`src/rtl/display_pkg.sv`:
```
// Shared types for the BCM panel driver: shift/display FSM state encodings,
// oe/lat polarity constants and a width helper.
package display_pkg;

   typedef enum logic [1:0] {
      S_IDLE,
      S_SHIFT,
      S_DONE
   } shift_state_t;

   typedef enum logic [2:0] {
      D_IDLE,
      D_BLANK,
      D_LATCH,
      D_SETTLE,
      D_ON
   } disp_state_t;

   localparam logic OE_ACTIVE    = 1'b1;
   localparam logic OE_INACTIVE  = 1'b0;
   localparam logic LAT_ACTIVE   = 1'b1;
   localparam logic LAT_INACTIVE = 1'b0;

   // Address width that stays legal for a dimension of one.
   function automatic int clog2_min1(input int n);
      return (n > 1) ? $clog2(n) : 1;
   endfunction

endpackage

```
`src/rtl/display_shifter.sv`:
```
// Shift FSM: fetches one row/plane of pixels from the frame buffer and shifts
// it out serially on rgb/oclk, one column every two clocks.
module display_shifter
   import display_pkg::*;
#(
   parameter int segments      = 1,
   parameter int rows          = 8,
   parameter int columns       = 32,
   parameter int bitwidth      = 8,
   parameter int pixel_latency = 2
) (
   input  logic                                clk,
   input  logic                                rst,
   input  logic                                start,
   input  logic                                ack,
   input  logic [bitwidth*3*segments-1:0]      pixel,
   output logic [clog2_min1(rows)-1:0]         addr_row,
   output logic [clog2_min1(columns)-1:0]      addr_col,
   output logic [clog2_min1(bitwidth)-1:0]     plane,
   output logic [3*segments-1:0]               rgb,
   output logic                                oclk,
   output logic                                done
);

   localparam int row_w   = clog2_min1(rows);
   localparam int col_w   = clog2_min1(columns);
   localparam int plane_w = clog2_min1(bitwidth);
   localparam int cnt_w   = $clog2(columns + 1);

   shift_state_t               state, state_n;
   logic [cnt_w-1:0]           issued, loaded;
   logic                       phase, issue, rise_pend;
   logic [pixel_latency-1:0]   pipe;
   logic [3*segments-1:0]      rgb_n;
   logic                       last_plane, last_row, load, shift_done;

   assign last_plane = (plane == plane_w'(bitwidth - 1));
   assign last_row   = (addr_row == row_w'(rows - 1));
   assign load       = pipe[pixel_latency-1];
   assign shift_done = rise_pend && (loaded == cnt_w'(columns));
   assign done       = (state == S_DONE);

   always_ff @(posedge clk) begin
      if (rst) state <= S_IDLE;
      else     state <= state_n;
   end

   // NOTE: every variable gets a default first so no path infers a latch.
   always_comb begin
      state_n = state;
      unique case (state)
         S_IDLE:  if (start) state_n = S_SHIFT;
         S_SHIFT: if (shift_done) state_n = S_DONE;
         S_DONE:  if (ack) state_n = (last_plane && last_row) ? S_IDLE : S_SHIFT;
         default: state_n = S_IDLE;
      endcase
   end

   // Channel c of segment i sits at pixel[(3*i+c)*bitwidth +: bitwidth], c=0 is red.
   always_comb begin
      rgb_n = '0;
      for (int i = 0; i < segments; i++)
         for (int c = 0; c < 3; c++)
            rgb_n[3*i+c] = pixel[(3*i+c)*bitwidth + int'(plane)];
   end

   // NOTE: sequential state uses non-blocking assignments so every register
   // samples pre-edge values regardless of statement order.
   always_ff @(posedge clk) begin
      if (rst) begin
         addr_row  <= '0;
         addr_col  <= '0;
         plane     <= '0;
         rgb       <= '0;
         oclk      <= 1'b0;
         issued    <= '0;
         loaded    <= '0;
         phase     <= 1'b0;
         issue     <= 1'b0;
         rise_pend <= 1'b0;
         pipe      <= '0;
      end else begin
         pipe[0] <= issue;
         for (int k = 1; k < pixel_latency; k++) pipe[k] <= pipe[k-1];
         rise_pend <= load;
         issue     <= 1'b0;
         if (state == S_SHIFT) begin
            phase <= ~phase;
            if (!phase && issued != cnt_w'(columns)) begin
               issue    <= 1'b1;
               addr_col <= col_w'(issued);
               issued   <= issued + cnt_w'(1);
            end
         end else begin
            phase  <= 1'b0;
            issued <= '0;
            loaded <= '0;
         end
         // Pixel is valid pixel_latency cycles after its address; capture it
         // one cycle later together with the falling oclk.
         if (load) begin
            rgb    <= rgb_n;
            oclk   <= 1'b0;
            loaded <= loaded + cnt_w'(1);
         end
         if (rise_pend) oclk <= 1'b1;
         if (state == S_DONE && ack) begin
            if (last_plane) begin
               plane    <= '0;
               addr_row <= last_row ? '0 : addr_row + row_w'(1);
            end else begin
               plane <= plane + plane_w'(1);
            end
         end
      end
   end

endmodule

```
`src/rtl/display_driver_bcm.sv`:
```
// BCM LED-panel driver top: display FSM (blank/latch/settle/on) around the
// shifter. Define DISPLAY_BRIGHTNESS_EN to add a global brightness input.
module display_driver_bcm
   import display_pkg::*;
#(
   parameter int segments      = 1,
   parameter int rows          = 8,
   parameter int columns       = 32,
   parameter int bitwidth      = 8,
   parameter int base_ticks    = 4,
   parameter int pixel_latency = 2
) (
   input  logic                                clk,
   input  logic                                rst,
   input  logic                                en,
`ifdef DISPLAY_BRIGHTNESS_EN
   input  logic [7:0]                          brightness,
`endif
   output logic [clog2_min1(rows)-1:0]         addr_row,
   output logic [clog2_min1(columns)-1:0]      addr_col,
   input  logic [bitwidth*3*segments-1:0]      pixel,
   output logic [3*segments-1:0]               rgb,
   output logic                                oclk,
   output logic                                lat,
   output logic                                oe,
   output logic [clog2_min1(rows)-1:0]         row,
   output logic                                frame_complete
);

   localparam int row_w   = clog2_min1(rows);
   localparam int plane_w = clog2_min1(bitwidth);
   localparam int on_w    = $clog2((base_ticks << (bitwidth - 1)) + 1);

   disp_state_t           state, state_n;
   logic [plane_w-1:0]    lat_plane, sh_plane;
   logic [row_w-1:0]      sh_row;
   logic [on_w-1:0]       on_cnt, on_cnt_n, on_lim, dur;
   logic                  start, ack, sh_done, frame_last;
   logic                  oe_n, lat_n, fc_n;

   function automatic logic [on_w-1:0] ticks(input logic [plane_w-1:0] p);
      return on_w'(base_ticks) << p;
   endfunction

   assign dur        = ticks(lat_plane);
   assign frame_last = (row == row_w'(rows - 1)) && (lat_plane == plane_w'(bitwidth - 1));
   assign addr_row   = sh_row;

   display_shifter #(
      .segments      (segments),
      .rows          (rows),
      .columns       (columns),
      .bitwidth      (bitwidth),
      .pixel_latency (pixel_latency)
   ) u_shifter (
      .clk      (clk),
      .rst      (rst),
      .start    (start),
      .ack      (ack),
      .pixel    (pixel),
      .addr_row (sh_row),
      .addr_col (addr_col),
      .plane    (sh_plane),
      .rgb      (rgb),
      .oclk     (oclk),
      .done     (sh_done)
   );

`ifdef DISPLAY_BRIGHTNESS_EN
   localparam int prod_w = on_w + 8;
   always_ff @(posedge clk) begin
      if (rst)                   on_lim <= '0;
      else if (state == D_LATCH) on_lim <= on_w'((prod_w'(dur) * prod_w'(brightness)) >> 8);
   end
`else
   assign on_lim = dur;
`endif

   always_ff @(posedge clk) begin
      if (rst) state <= D_IDLE;
      else     state <= state_n;
   end

   always_comb begin
      state_n  = state;
      on_cnt_n = on_cnt;
      start    = 1'b0;
      ack      = 1'b0;
      fc_n     = 1'b0;
      unique case (state)
         D_IDLE: if (en) begin
            state_n = D_BLANK;
            start   = 1'b1;
         end
         D_BLANK: if (sh_done) begin
            state_n = D_LATCH;
            ack     = 1'b1;
         end
         D_LATCH: state_n = D_SETTLE;
         D_SETTLE: begin
            state_n  = D_ON;
            on_cnt_n = '0;
         end
         D_ON: begin
            if (on_cnt == dur - on_w'(1)) begin
               if (frame_last) begin
                  // Frame boundary: the only place en is honoured mid-run.
                  fc_n = 1'b1;
                  if (en) begin
                     state_n = D_BLANK;
                     start   = 1'b1;
                  end else begin
                     state_n = D_IDLE;
                  end
               end else begin
                  state_n = D_BLANK;
               end
            end else begin
               on_cnt_n = on_cnt + on_w'(1);
            end
         end
         default: state_n = D_IDLE;
      endcase
      oe_n  = (state_n == D_ON && on_cnt_n < on_lim) ? OE_ACTIVE : OE_INACTIVE;
      lat_n = (state_n == D_LATCH) ? LAT_ACTIVE : LAT_INACTIVE;
   end

   always_ff @(posedge clk) begin
      if (rst) begin
         on_cnt         <= '0;
         lat_plane      <= '0;
         row            <= '0;
         oe             <= OE_INACTIVE;
         lat            <= LAT_INACTIVE;
         frame_complete <= 1'b0;
      end else begin
         on_cnt         <= on_cnt_n;
         oe             <= oe_n;
         lat            <= lat_n;
         frame_complete <= fc_n;
         // Row only moves entering D_LATCH, where oe is already low.
         if (ack) begin
            row       <= sh_row;
            lat_plane <= sh_plane;
         end
      end
   end

endmodule

```
`config.mk`:
```
export PLATFORM = asap7
export DESIGN_NAME = display_driver_bcm
export DESIGN_NICKNAME = d
export VERILOG_FILES = /design/src/rtl/display_pkg.sv /design/src/rtl/display_shifter.sv /design/src/rtl/display_driver_bcm.sv
export SDC_FILE = /design/constraint.sdc
export NUM_CORES = 1
export LEC_CHECK = 0
export ABC_AREA = 1
export BUFFER_PORTS_ARGS = -buffer_cell BUFx2_ASAP7_75t_R
export CAP_MARGIN = 25
export CORE_ASPECT_RATIO = 1.2
export CORE_MARGIN = 1
export CORE_UTILIZATION = 50
export CORNER = BC
export DETAILED_ROUTE_END_ITERATION = 10
export PLACE_DENSITY = 0.71
export SYNTH_ARGS = -nofsm -noshare
export SYNTH_HDL_FRONTEND = slang
export SYNTH_SLANG_ARGS = --single-unit
```
`constraint.sdc`:
```
# times in ps, capacitances in fF
create_clock -name clk -period 277 [get_ports clk]
set_input_delay 13.85 -clock clk [delete_from_list [all_inputs] [get_ports clk]]
set_output_delay 13.85 -clock clk [all_outputs]
set_load 2 [all_outputs]
```
## Yosys cells after proc, flatten, opt, wreduce, memory -nomap -nowiden

Index checks and enable logic that the tools add are counted.

| storage, ports and cells | value |
|---|---|
| register bits | 56 |
| bits of input ports | 27 |
| output and inout bits | 18 |
| logic and storage cells | 107 |

| operators by class | value |
|---|---|
| add/subtract/negate cells | 8 |
| $lt $le $gt $ge | 4 |
| equal/unequal tests | 19 |
| shifts and indexed selects | 1 |
| muxes and demuxes | 37 |
| bitwise operators | 4 |
| reductions and logical operators | 15 |

Operator list:

| kind | count |
|---|---|
| $lt A32 B7 Y1 const B | 2 |
| $pmux W10 S2 | 1 |
| $eq A3 B3 Y1 const B | 6 |
| $mux W1 | 18 |
| $mux W3 | 6 |
| $pmux W3 S5 | 1 |
| $add A6 B1 Y6 const B | 2 |
| $mux W6 | 2 |
| $add A10 B1 Y10 const B | 1 |
| $bmux W1 S5 | 2 |
| $eq A10 B10 Y1 | 1 |
| $lt A10 B10 Y1 | 1 |
| $mux W10 | 1 |
| $shl A3 B3 Y10 const A | 1 |
| $sub A10 B1 Y10 const B | 1 |
| $eq A3 B2 Y1 const B | 3 |
| $add A3 B1 Y3 const B | 2 |
| $add A5 B3 Y6 const A | 1 |
| $eq A6 B6 Y1 const B | 1 |
| $logic_and A1 B1 Y1 | 6 |
| $lt A3 B6 Y1 const B | 1 |
| $mux W2 | 3 |
| $ne A2 B1 Y1 const B | 3 |
| $ne A6 B6 Y1 const B | 1 |
| 17 further kinds | 21 |

## Longest topological paths before layout

Gate-level depths: netlist (run 1).

| depth | value |
|---|---|
| depth after elaboration | 8 |
| gate-level depth with buffers | 16 |
| gate-level depth less buffers | 14 |

## By module

From an unflattened synthesis (run 1), not the netlist that was laid out.

| second synthesis, totals | value |
|---|---|
| cells, all modules | 500 |
| area, all modules | 59.209 sq um |

By module, submodules not included:

| module | instances | cells each | area an instance (sq um) | seq. area each (sq um) |
|---|---|---|---|---|
| display_driver_bcm | 1 | 269 | 31.026 | 6.415 |
| display_shifter | 1 | 231 | 28.183 | 9.914 |

## Worst setup path before layout (run 1)

OpenSTA, ideal clock, no wires.

| path | value |
|---|---|
| path type | register to register |
| start point | register lat_plane[2] |
| end point | register oe |
| library setup time | 15.4 ps |
| arrival time | 232.1 ps |
| setup slack | 29.5 ps |
| cell stages (with the launch flop) | 14 |
| buffers on the path | 2 |
| clock period less this slack | 247.5 ps |
| path through | DFFHQNx1 BUFx12f INVx4 OA21x2 XOR2x1 AND2x2 AOI21x1 BUFx6f AOI21x1 XOR2x1 AOI21x1 NAND2x1 NOR3x1 NOR2x2 |

| on the way | value |
|---|---|
| longest elaborated chain between the ends | 8 |

RTL lines:

| element | line | source |
|---|---|---|
| start, declared | display_driver_bcm.sv:35 | `logic [plane_w-1:0] lat_plane, sh_plane;` |
| start signal, assigned | display_driver_bcm.sv:144 | `lat_plane <= sh_plane;` |
| $shl A3 B3 Y10 or $eq A3 B3 Y1 (tied branches) | display_driver_bcm.sv:42, display_driver_bcm.sv:46 |  |
| $sub A10 B1 Y10 or $logic_and A1 B1 Y1 (tied branches) | display_driver_bcm.sv:105, display_driver_bcm.sv:46 |  |
| $eq A10 B10 Y1 or $mux W3 (tied branches) | display_driver_bcm.sv:105, display_driver_bcm.sv:106 |  |
| $mux W10 or $mux W3 (tied branches) | display_driver_bcm.sv:105 | `if (on_cnt == dur - on_w'(1)) begin` |
| $pmux W10 S2 or $pmux W3 S5 (tied branches) | display_driver_bcm.sv:90 | `unique case (state)` |
| $lt A10 B10 Y1 or $eq A3 B3 Y1 (tied branches) | display_driver_bcm.sv:124 | `oe_n = (state_n == D_ON && on_cnt_n < on_lim) ? OE_ACTIVE : OE_INACTIVE;` |
| $logic_and A1 B1 Y1 * | display_driver_bcm.sv:124 |  |
| $mux W1 * | display_driver_bcm.sv:124 |  |
| end signal, assigned | display_driver_bcm.sv:138 | `oe <= oe_n;` |
| end, declared | display_driver_bcm.sv:25 | `output logic oe,` |

Mark *: on every way between the ends. The rest lies on a longest branch, timed or not.
A chain may end at the register's enable or synchronous reset.

## Final worst setup path (run 1)

| path | value |
|---|---|
| start point | register lat_plane[0] |
| end point | register oe |

The elaborated chain is that of the path after synthesis.

==> results by group, run 1 <==
Die
  • Die footprint: about 150 um^2
  • Cell Rows: 40
  • Starting Density: 0.5166
  • Placeable Area: a little under 100 um^2
  • DIE WIDTH: about 11 um
  • Ports: 45
  • Die Y: about 13 um

Synthesis
  • Post-Syn Nets: approximately 460
  • Synth Flop Type: DFFHQNx1
  • Share of Yosys cell area claimed by the top area cell type: 0.3188
  • Yosys warns: 1
  • Post-Syn Instances: about 440
  • Proportion of synthesized chip area in sequential cells: 0.3188
  • Dominant cells by area after synthesis: DFFHQNx1, NOR2x1, INVx1, OA21x2, AND3x1
  • Synth area leader: DFFHQNx1
  • Synthesized area: 51.22 um^2
  • Most instantiated cells after synthesis: INVx1, DFFHQNx1, NOR2x1
  • Syn Area/Cell: 0.1175 um^2
  • Asr flop ratio synth: 0
  • Flops & latches, synth: 56
  • Synth unique cells: 35
  • Most frequent cell after synthesis: INVx1

Worst setup path
  • Critical path class: reg2reg
  • Reg2reg setup slack: roughly 9 ps
  • Max stage delay on crit path: approximately 57 ps
  • Cell count of the worst reg-to-reg path: 13
  • CP max FO: 8
  • Crit-path cells: INVx5 > OA21x2 > XOR2x1 > AND2x2 > AOI21x1 > BUFx3 > NAND2x1 > NAND2x1 > NAND3x1 > NAND2x1 > NOR2x1 > NOR3x1 > NOR2x2
  • FF-to-FF Start: lat_plane[0]
  • Reg2reg end: oe
  • Crit-path most repeated cell: NAND2x1
  • Crit end category: register
  • Crit path DAT: between 300 and 400 ps
  • Worst setup SP type: register
  • CP max-delay cell: DFFHQNx2
  • Worst EP required: 314 ps

Status
  • Status: finished, final reports clean

STA
  • RSZ-0062 raised after global routing: no
  • Final Max Slew Viols: 0
  • Tmin final: roughly 270 ps
  • TNS Setup: 0 ps
  • Final setup fails: 0
  • Max transition margin: 0.7824
  • Highest Clock Rate: 3.733 GHz
  • Worst-Margin Slew: around 70 ps
  • Final setup margin: around 9.1 ps
  • Skew final: 3.247 ps
  • Hold Violations, Final: 0
  • Fin crit share: 0.9670

Global route
  • Largest net degree at the start of global routing: 33
  • Total track usage: 0.08004
  • Vias in the first global route: between 3000 and 4000
  • Total congestion overflow: 0
  • First-pass GRT wire length: approximately 1500 um

Clock tree
  • H-tree lvl count: 2
  • Clk sinks: 56
  • Total CTS buffers: 5
  • Worst-path clk slew: between 20 and 25 ps
  • CTS root buffer: BUFx4
  • Clock Tree Buf Depth: 2
  • Clock insertion delay at the later pin of the skew report: 45 ps
  • CTS tree: built
  • Postcts setup bufs: 0

Run
  • # Max-Cap Violations: 0

Place
  • HPWL Detailed: between 700 and 800 um
  • Post-Place Cells: 556
  • Final Wtd Congestion: roughly 0.55
  • Worst slack, placed: about 6.9 ps
  • Input/output buffers: 44

Hold path
  • Hold Startpoint: rst
  • Worst hold stages: 3
  • Type of the worst min-delay path: in2reg
  • WHS Endpoint: u_shifter.oclk

Pwr
  • Cell Pwr Density: between 10000 and 15000 nW/um^2
  • Leak pwr: ~38 nW
  • Max IR drop VDD: approximately 4.0 mV

Detailed routing
  • Via count: between 3000 and 4000
  • TritonRoute pass-1 iters: 4
  • Post-DRT Antenna Nets: 0
  • Residual DRC: 0
  • Drt first-iter violations: 76
  • Routed WL per cell: around 1.7 um
  • Via/cell ratio: about 6.4
  • WL final: about 940 um

Final layout
  • Share of post-route cells with drive strength above 1: 0.2963
  • Diode count: 0
  • Fin cells: ~570
  • Final core occ: 0.5799
  • Nets: just over 500
  • Area Growth Syn to Fin: 12.24%
  • Fill cells: 557
-- metrics by stage --
| stage | instance area (um^2) | power, W | hold slack [ps] |
|---|---|---|---|
| after floorplan | 51.22 | 0.0005506 | 30.85 |
| after global placement | 56.19 | 0.0005851 | 33.57 |
| after detailed placement | 56.19 | 0.0005861 | 33.71 |
| after CTS | 57.47 | 0.0007545 | 6.431 |
| after global routing | 57.49 | 0.0007720 | 6.345 |
| final | 57.49 | 0.0007497 | 6.297 |
-- placed cells by master, fill, tap and decap left out, drive strengths merged, types with 2 or more instances in the layout --
cell and instances:
AND2 13, AND3 37, AND4 3, AO21 16, AO22 4, AO221 6
AOI21 20, BUF 64, DFFHQN 56, INV 84, NAND2 43, NAND3 6
NOR2 51, NOR3 2, OA21 34, OA211 10, OA22 3, OAI21 17
OR4 2, OR5 2, XOR2 7
-- final cells by class --
cell class	instances	area (um^2)	area share
Tap cell	80	2.333	0.04058
Inverter	84	3.849	0.06695
Clock inverter	1	0.3208	0.005580
Sequential cell	56	16.34	0.2843
Multi-Input combinational cell	281	29.39	0.5113
Clock buffer	7	0.8165	0.01420
Timing Repair Buffer	57	4.432	0.07710
-- how the worst max path moves through the flow --
| stage | end | startpoint | slack [ps] |
|---|---|---|---|
| final | oe | lat_plane[0] | 9 |
| after global routing | oe | lat_plane[2] | 2 |
| after CTS | oe | lat_plane[0] | 8 |
| after detailed placement | oe | lat_plane[0] | 7 |
| after global placement | oe | lat_plane[0] | 11 |
| after floorplan | oe | lat_plane[2] | 29 |
-- critical path: cells and delay by family (launching register included) --
| kind | cells | cell delay (ps) |
|---|---|---|
| compound gates | 2 | 40 |
| simple gates | 8 | 102 |
| xor+xnor | 1 | 17 |
| flops | 1 | 57 |
| buf+inv | 2 | 40 |
-- where the power goes --
| part | switching (W) | internal, W | total, W |
|---|---|---|---|
| Sequential | 0.0000180 | 0.000350 | 0.000368 |
| Combinational | 0.000110 | 0.0000943 | 0.000204 |
| Clock | 0.000100 | 0.0000763 | 0.000177 |
| Total | 0.000229 | 0.000521 | 0.000750 |
-- state kept, by name, indices dropped and copies added (netlist names) --
name and cells:
on_cnt 10, u_shifter.issued 6, u_shifter.loaded 6, u_shifter.addr_col 5
lat_plane 3, row 3, state 3, u_shifter.addr_row 3
u_shifter.plane 3, u_shifter.rgb 3, u_shifter.pipe 2, u_shifter.state 2
frame_complete 1, lat 1, oe 1, u_shifter.issue 1
u_shifter.oclk 1, u_shifter.phase 1, u_shifter.rise_pend 1
-- repair_timing --
action                                  CTS  global route
endpoints found under the setup margin    0             1
hold buffers                              2             0
resized for setup                         0             1
endpoints found under the hold margin     5             0
-- metal layers --
layer  routed length (um)  up-vias  share of wire  track usage
M7                      0        -              0            0
M6                      0        0              0            0
M3                    484      135           0.51       0.1735
M5                     47        0          0.050      0.02386
M1                      -     1512              -            -
M2                    361     1908           0.38       0.1716
M4                     48       50          0.051      0.01856
-- cells by family (layout without fill, tap and decap cells) --
family / count (synthesis) / count (layout) / share of synthesized area
flops: 56 / 56 / 0.3188
xor+xnor: 7 / 7 / 0.02306
compound gates: 113 / 113 / 0.2477
buf+inv: 99 / 149 / 0.1073
simple gates: 161 / 161 / 0.3032
Power figures use the tool's default switching activity.
==> inputs of run 2 (changes only) <==
--- a/config.mk
+++ b/config.mk
@@ -5,7 +5,6 @@
 export SDC_FILE = /design/constraint.sdc
 export NUM_CORES = 1
 export LEC_CHECK = 0
-export ABC_AREA = 1
 export BUFFER_PORTS_ARGS = -buffer_cell BUFx2_ASAP7_75t_R
 export CAP_MARGIN = 25
 export CORE_ASPECT_RATIO = 1.2
@@ -13,7 +12,7 @@
 export CORE_UTILIZATION = 50
 export CORNER = BC
 export DETAILED_ROUTE_END_ITERATION = 10
-export PLACE_DENSITY = 0.71
+export PLACE_DENSITY = 0.72
 export SYNTH_ARGS = -nofsm -noshare
 export SYNTH_HDL_FRONTEND = slang
 export SYNTH_SLANG_ARGS = --single-unit
==> constraint.sdc (replaced) <==
# times in ps, capacitances in fF
create_clock -name clk -period 300 [get_ports clk]
set_input_delay 15 -clock clk [delete_from_list [all_inputs] [get_ports clk]]
set_output_delay 15 -clock clk [all_outputs]
set_load 2 [all_outputs]
==> results by group, run 2 <==
Status
  • Status: finished, final reports clean

Synthesis
  • Dominant cells by area after synthesis: DFFHQNx1, OA211x2, NAND2x1, INVx1, OR3x1
  • Synth unique cells: 39 (+11%)
  • Synthesized area: 48.44 um^2 (-5.4%)
  • Yosys warns: 1 (unchanged)
  • Syn Area/Cell: 0.1184 um^2 (+0.81%)
  • Share of Yosys cell area claimed by the top area cell type: 0.3371 (+0.01833)
  • Flops & latches, synth: 56 (unchanged)
  • Synth area leader: DFFHQNx1
  • Asr flop ratio synth: 0 (unchanged)
  • Post-Syn Instances: 409 (-6.2%)
  • Synth Flop Type: DFFHQNx1
  • Proportion of synthesized chip area in sequential cells: 0.3371 (+0.01833)
  • Most frequent cell after synthesis: INVx1
  • Post-Syn Nets: 436 (-5.8%)
  • Most instantiated cells after synthesis: INVx1, DFFHQNx1, NAND2x1

STA
  • Final Max Slew Viols: 0 (unchanged)
  • Highest Clock Rate: 3.401 GHz (-8.9%)
  • Max transition margin: 0.7960 (+0.01365)
  • Fin crit share: 0.9802 (+0.01315)
  • Skew final: 4.968 ps (+1.721 ps)
  • Worst-Margin Slew: 65.27 ps (-4.369 ps)
  • Final setup fails: 0 (unchanged)
  • Tmin final: 294.0 ps (+26.19 ps)
  • Hold Violations, Final: 0 (unchanged)

Worst setup path
  • Reg2reg setup slack: 6 ps (-3 ps)
  • Crit end category: register
  • Worst EP required: 336 ps (+21 ps)
  • Crit path DAT: 330 ps (+25 ps)
  • Crit-path cells: OR3x2 > OA31x2 > AO221x2 > OR5x1 > OA211x2 > OA211x2 > AOI211x1 > OR4x1 > AND4x2
  • WP buf/inv: 0 (-2)
  • CP delay by family, top: compound AO/OA/AOI/OAI gates
  • CP max FO: 8 (unchanged)
  • Max stage delay on crit path: 61 ps (+5 ps)
  • Crit-path most repeated cell: OA211x2
  • Critical path class: reg2reg
  • CP max-delay cell: DFFHQNx2
  • Worst setup SP type: register

Final layout
  • Final core occ: 0.5955 (+0.01564)
  • Most common cell after layout, fill and taps aside: INVx1
  • Commonest non-fill, non-tap cells in the layout: INVx1, DFFHQNx1, BUFx2
  • Nets: 493 (-3.7%)
  • Top reg by flops: on_cnt
  • Fill cells: 515 (-7.5%)
  • Largest registers: on_cnt: 10 flops, u_shifter.issued: 6 flops, u_shifter.loaded: 6 flops
  • Diode count: 0 (unchanged)
  • Area Growth Syn to Fin: 15.35%
  • Share of post-route cells with drive strength above 1: 0.3597 (+0.06345)
  • Number of flip-flops in the largest register: 10 (unchanged)

Clock tree
  • H-tree lvl count: 2 (unchanged)
  • Total CTS buffers: 5 (unchanged)
  • Worst-path clk slew: 40 ps (+16 ps)
  • CTS tree: built
  • Clk sinks: 56 (unchanged)
  • Clock Tree Buf Depth: 2 (unchanged)
  • Clock insertion delay at the later pin of the skew report: 46 ps (about the same)
  • CTS root buffer: BUFx2

Global route
  • First-pass GRT wire length: 1485 um (-1.8%)
  • Fraction of M2 tracks used by global routing: 0.1613 (-0.01027)
  • M4 Use GR: 0.02813 (+0.009560)
  • M3 Use GR: 0.1701 (-0.003367)
  • Total track usage: 0.07922 (-0.0008177)
  • Global routing's busiest layer: M3
  • Total congestion overflow: 0 (unchanged)
  • Largest net degree at the start of global routing: 26 (-21%)
  • Vias in the first global route: 3474 (+1.6%)

Run
  • # Max-Cap Violations: 0 (unchanged)

Detailed routing
  • Post-DRT Antenna Nets: 0 (unchanged)
  • Routed WL per cell: 1.673 um (+0.55%)
  • Via/cell ratio: 6.666 (+4.7%)
  • Via count: 3633 (+0.78%)
  • Residual DRC: 0 (unchanged)
  • WL final: 912 um (-3.2%)
  • Drt first-iter violations: 65 (-14%)
  • TritonRoute pass-1 iters: 4 (unchanged)

Die
  • Die Y: 12.78 um (-2.3%)
  • Cell Rows: 39 (-2.5%)
  • Placeable Area: 93.82 um^2 (-5.4%)
  • DIE WIDTH: 10.98 um (-2.3%)
  • Ports: 45 (unchanged)
  • Starting Density: 0.5162 (about the same)
  • Die footprint: 140.4 um^2 (-4.6%)

Pwr
  • Total power: 0.0005363 W (-28%)
  • Max IR drop VDD: 3.366 mV (-17%)
  • Cell Pwr Density: 9598 nW/um^2 (-26%)
  • Leak pwr: 37.49 nW (-0.45%)

Hold path
  • Type of the worst min-delay path: in2reg

Place
  • Input/output buffers: 44 (unchanged)
  • HPWL Detailed: 709.1 um (-6.0%)
  • Final Wtd Congestion: 0.5942 (+7.1%)
==> run 2: changes by cell type after synthesis, moves of 11 or more <==
cell     before  now
OA211x2      10   29
OA21x2       34   19
INVx1        81   68
NOR2x1       45   24
OR3x1         1   29
OR2x2         0   11
AOI21x1      20    7
==> run 2: path summary, 6_finish.rpt <==
path | start | to | cells past startpoint
max | lat_plane[2] | oe | 9
min | rst | u_shifter.state[1] | 3
max reg2reg | lat_plane[2] | oe | 9
min reg2reg | u_shifter.pipe[0] | u_shifter.pipe[1] | 1
==> run 2: power breakdown <==
part	internal, W	switching (W)
logic	0.0000272	0.0000258
registers	0.000288	0.00000289
clock network	0.0000944	0.0000976
total	0.000410	0.000126
==> run 2: stage by stage <==
stage | setup WS (ps) | TNS, ps | instance area (um^2) | hold WS [ps] | cells
6_report | 5.954 | 0 | 55.87 | 4.847 | 545
5_1_grt | -0.6140 | -0.6140 | 55.87 | 4.568 | 545
4_1_cts | 1.959 | 0 | 55.61 | 4.541 | 542
3_5_place_dp | 0.1303 | 0 | 54.16 | 33.56 | 533
3_3_place_gp | 4.722 | 0 | 54.16 | 33.75 | 533
2_1_floorplan | 16.58 | 0 | 48.43 | 24.55 | 409
==> run 2: area by class of cell <==
class	count	area (um^2)	share of cell area
clock inverters	1	0.3208	0.005741
clock buffers	7	1.035	0.01853
inverters	68	2.974	0.05324
well taps	78	2.274	0.04071
flip-flops and latches	56	16.34	0.2925
repair buffers	67	5.263	0.09421
multi-input cells	268	27.66	0.4950
==> run 2: what timing repair did <==
item / CTS / global route
gates resized for setup: 1 / 0
pin swaps: 0 / 2
hold endpoints to repair: 1 / 0
hold buffers: 1 / 0
cloned: 0 / 0
endpoints found under the setup margin: 1 / 1
setup buffers: 0 / 3
==> run 2: metal layers <==
layer	vias up	share of wire	wire, um
M7	-	0	0
M6	0	0	0
M5	0	0.032	29
M4	31	0.084	77
M3	182	0.52	473
M2	1909	0.36	331
M1	1511	-	-
==> run 2: logic make-up (layout without fill, tap and decap cells) <==
logic type	Yosys count	after routing	share of synthesized area
compound gates	92	92	0.2270
simple gates	168	168	0.3182
buf+inv	85	143	0.09181
flops	56	56	0.3371
fa+ha+maj	1	1	0.002709
xor+xnor	7	7	0.02318
==> run 2: tightest hold or removal path, stage by stage <==
cell and delay, ps:
BUFx2 11, BUFx3 26, AOI21x1 10
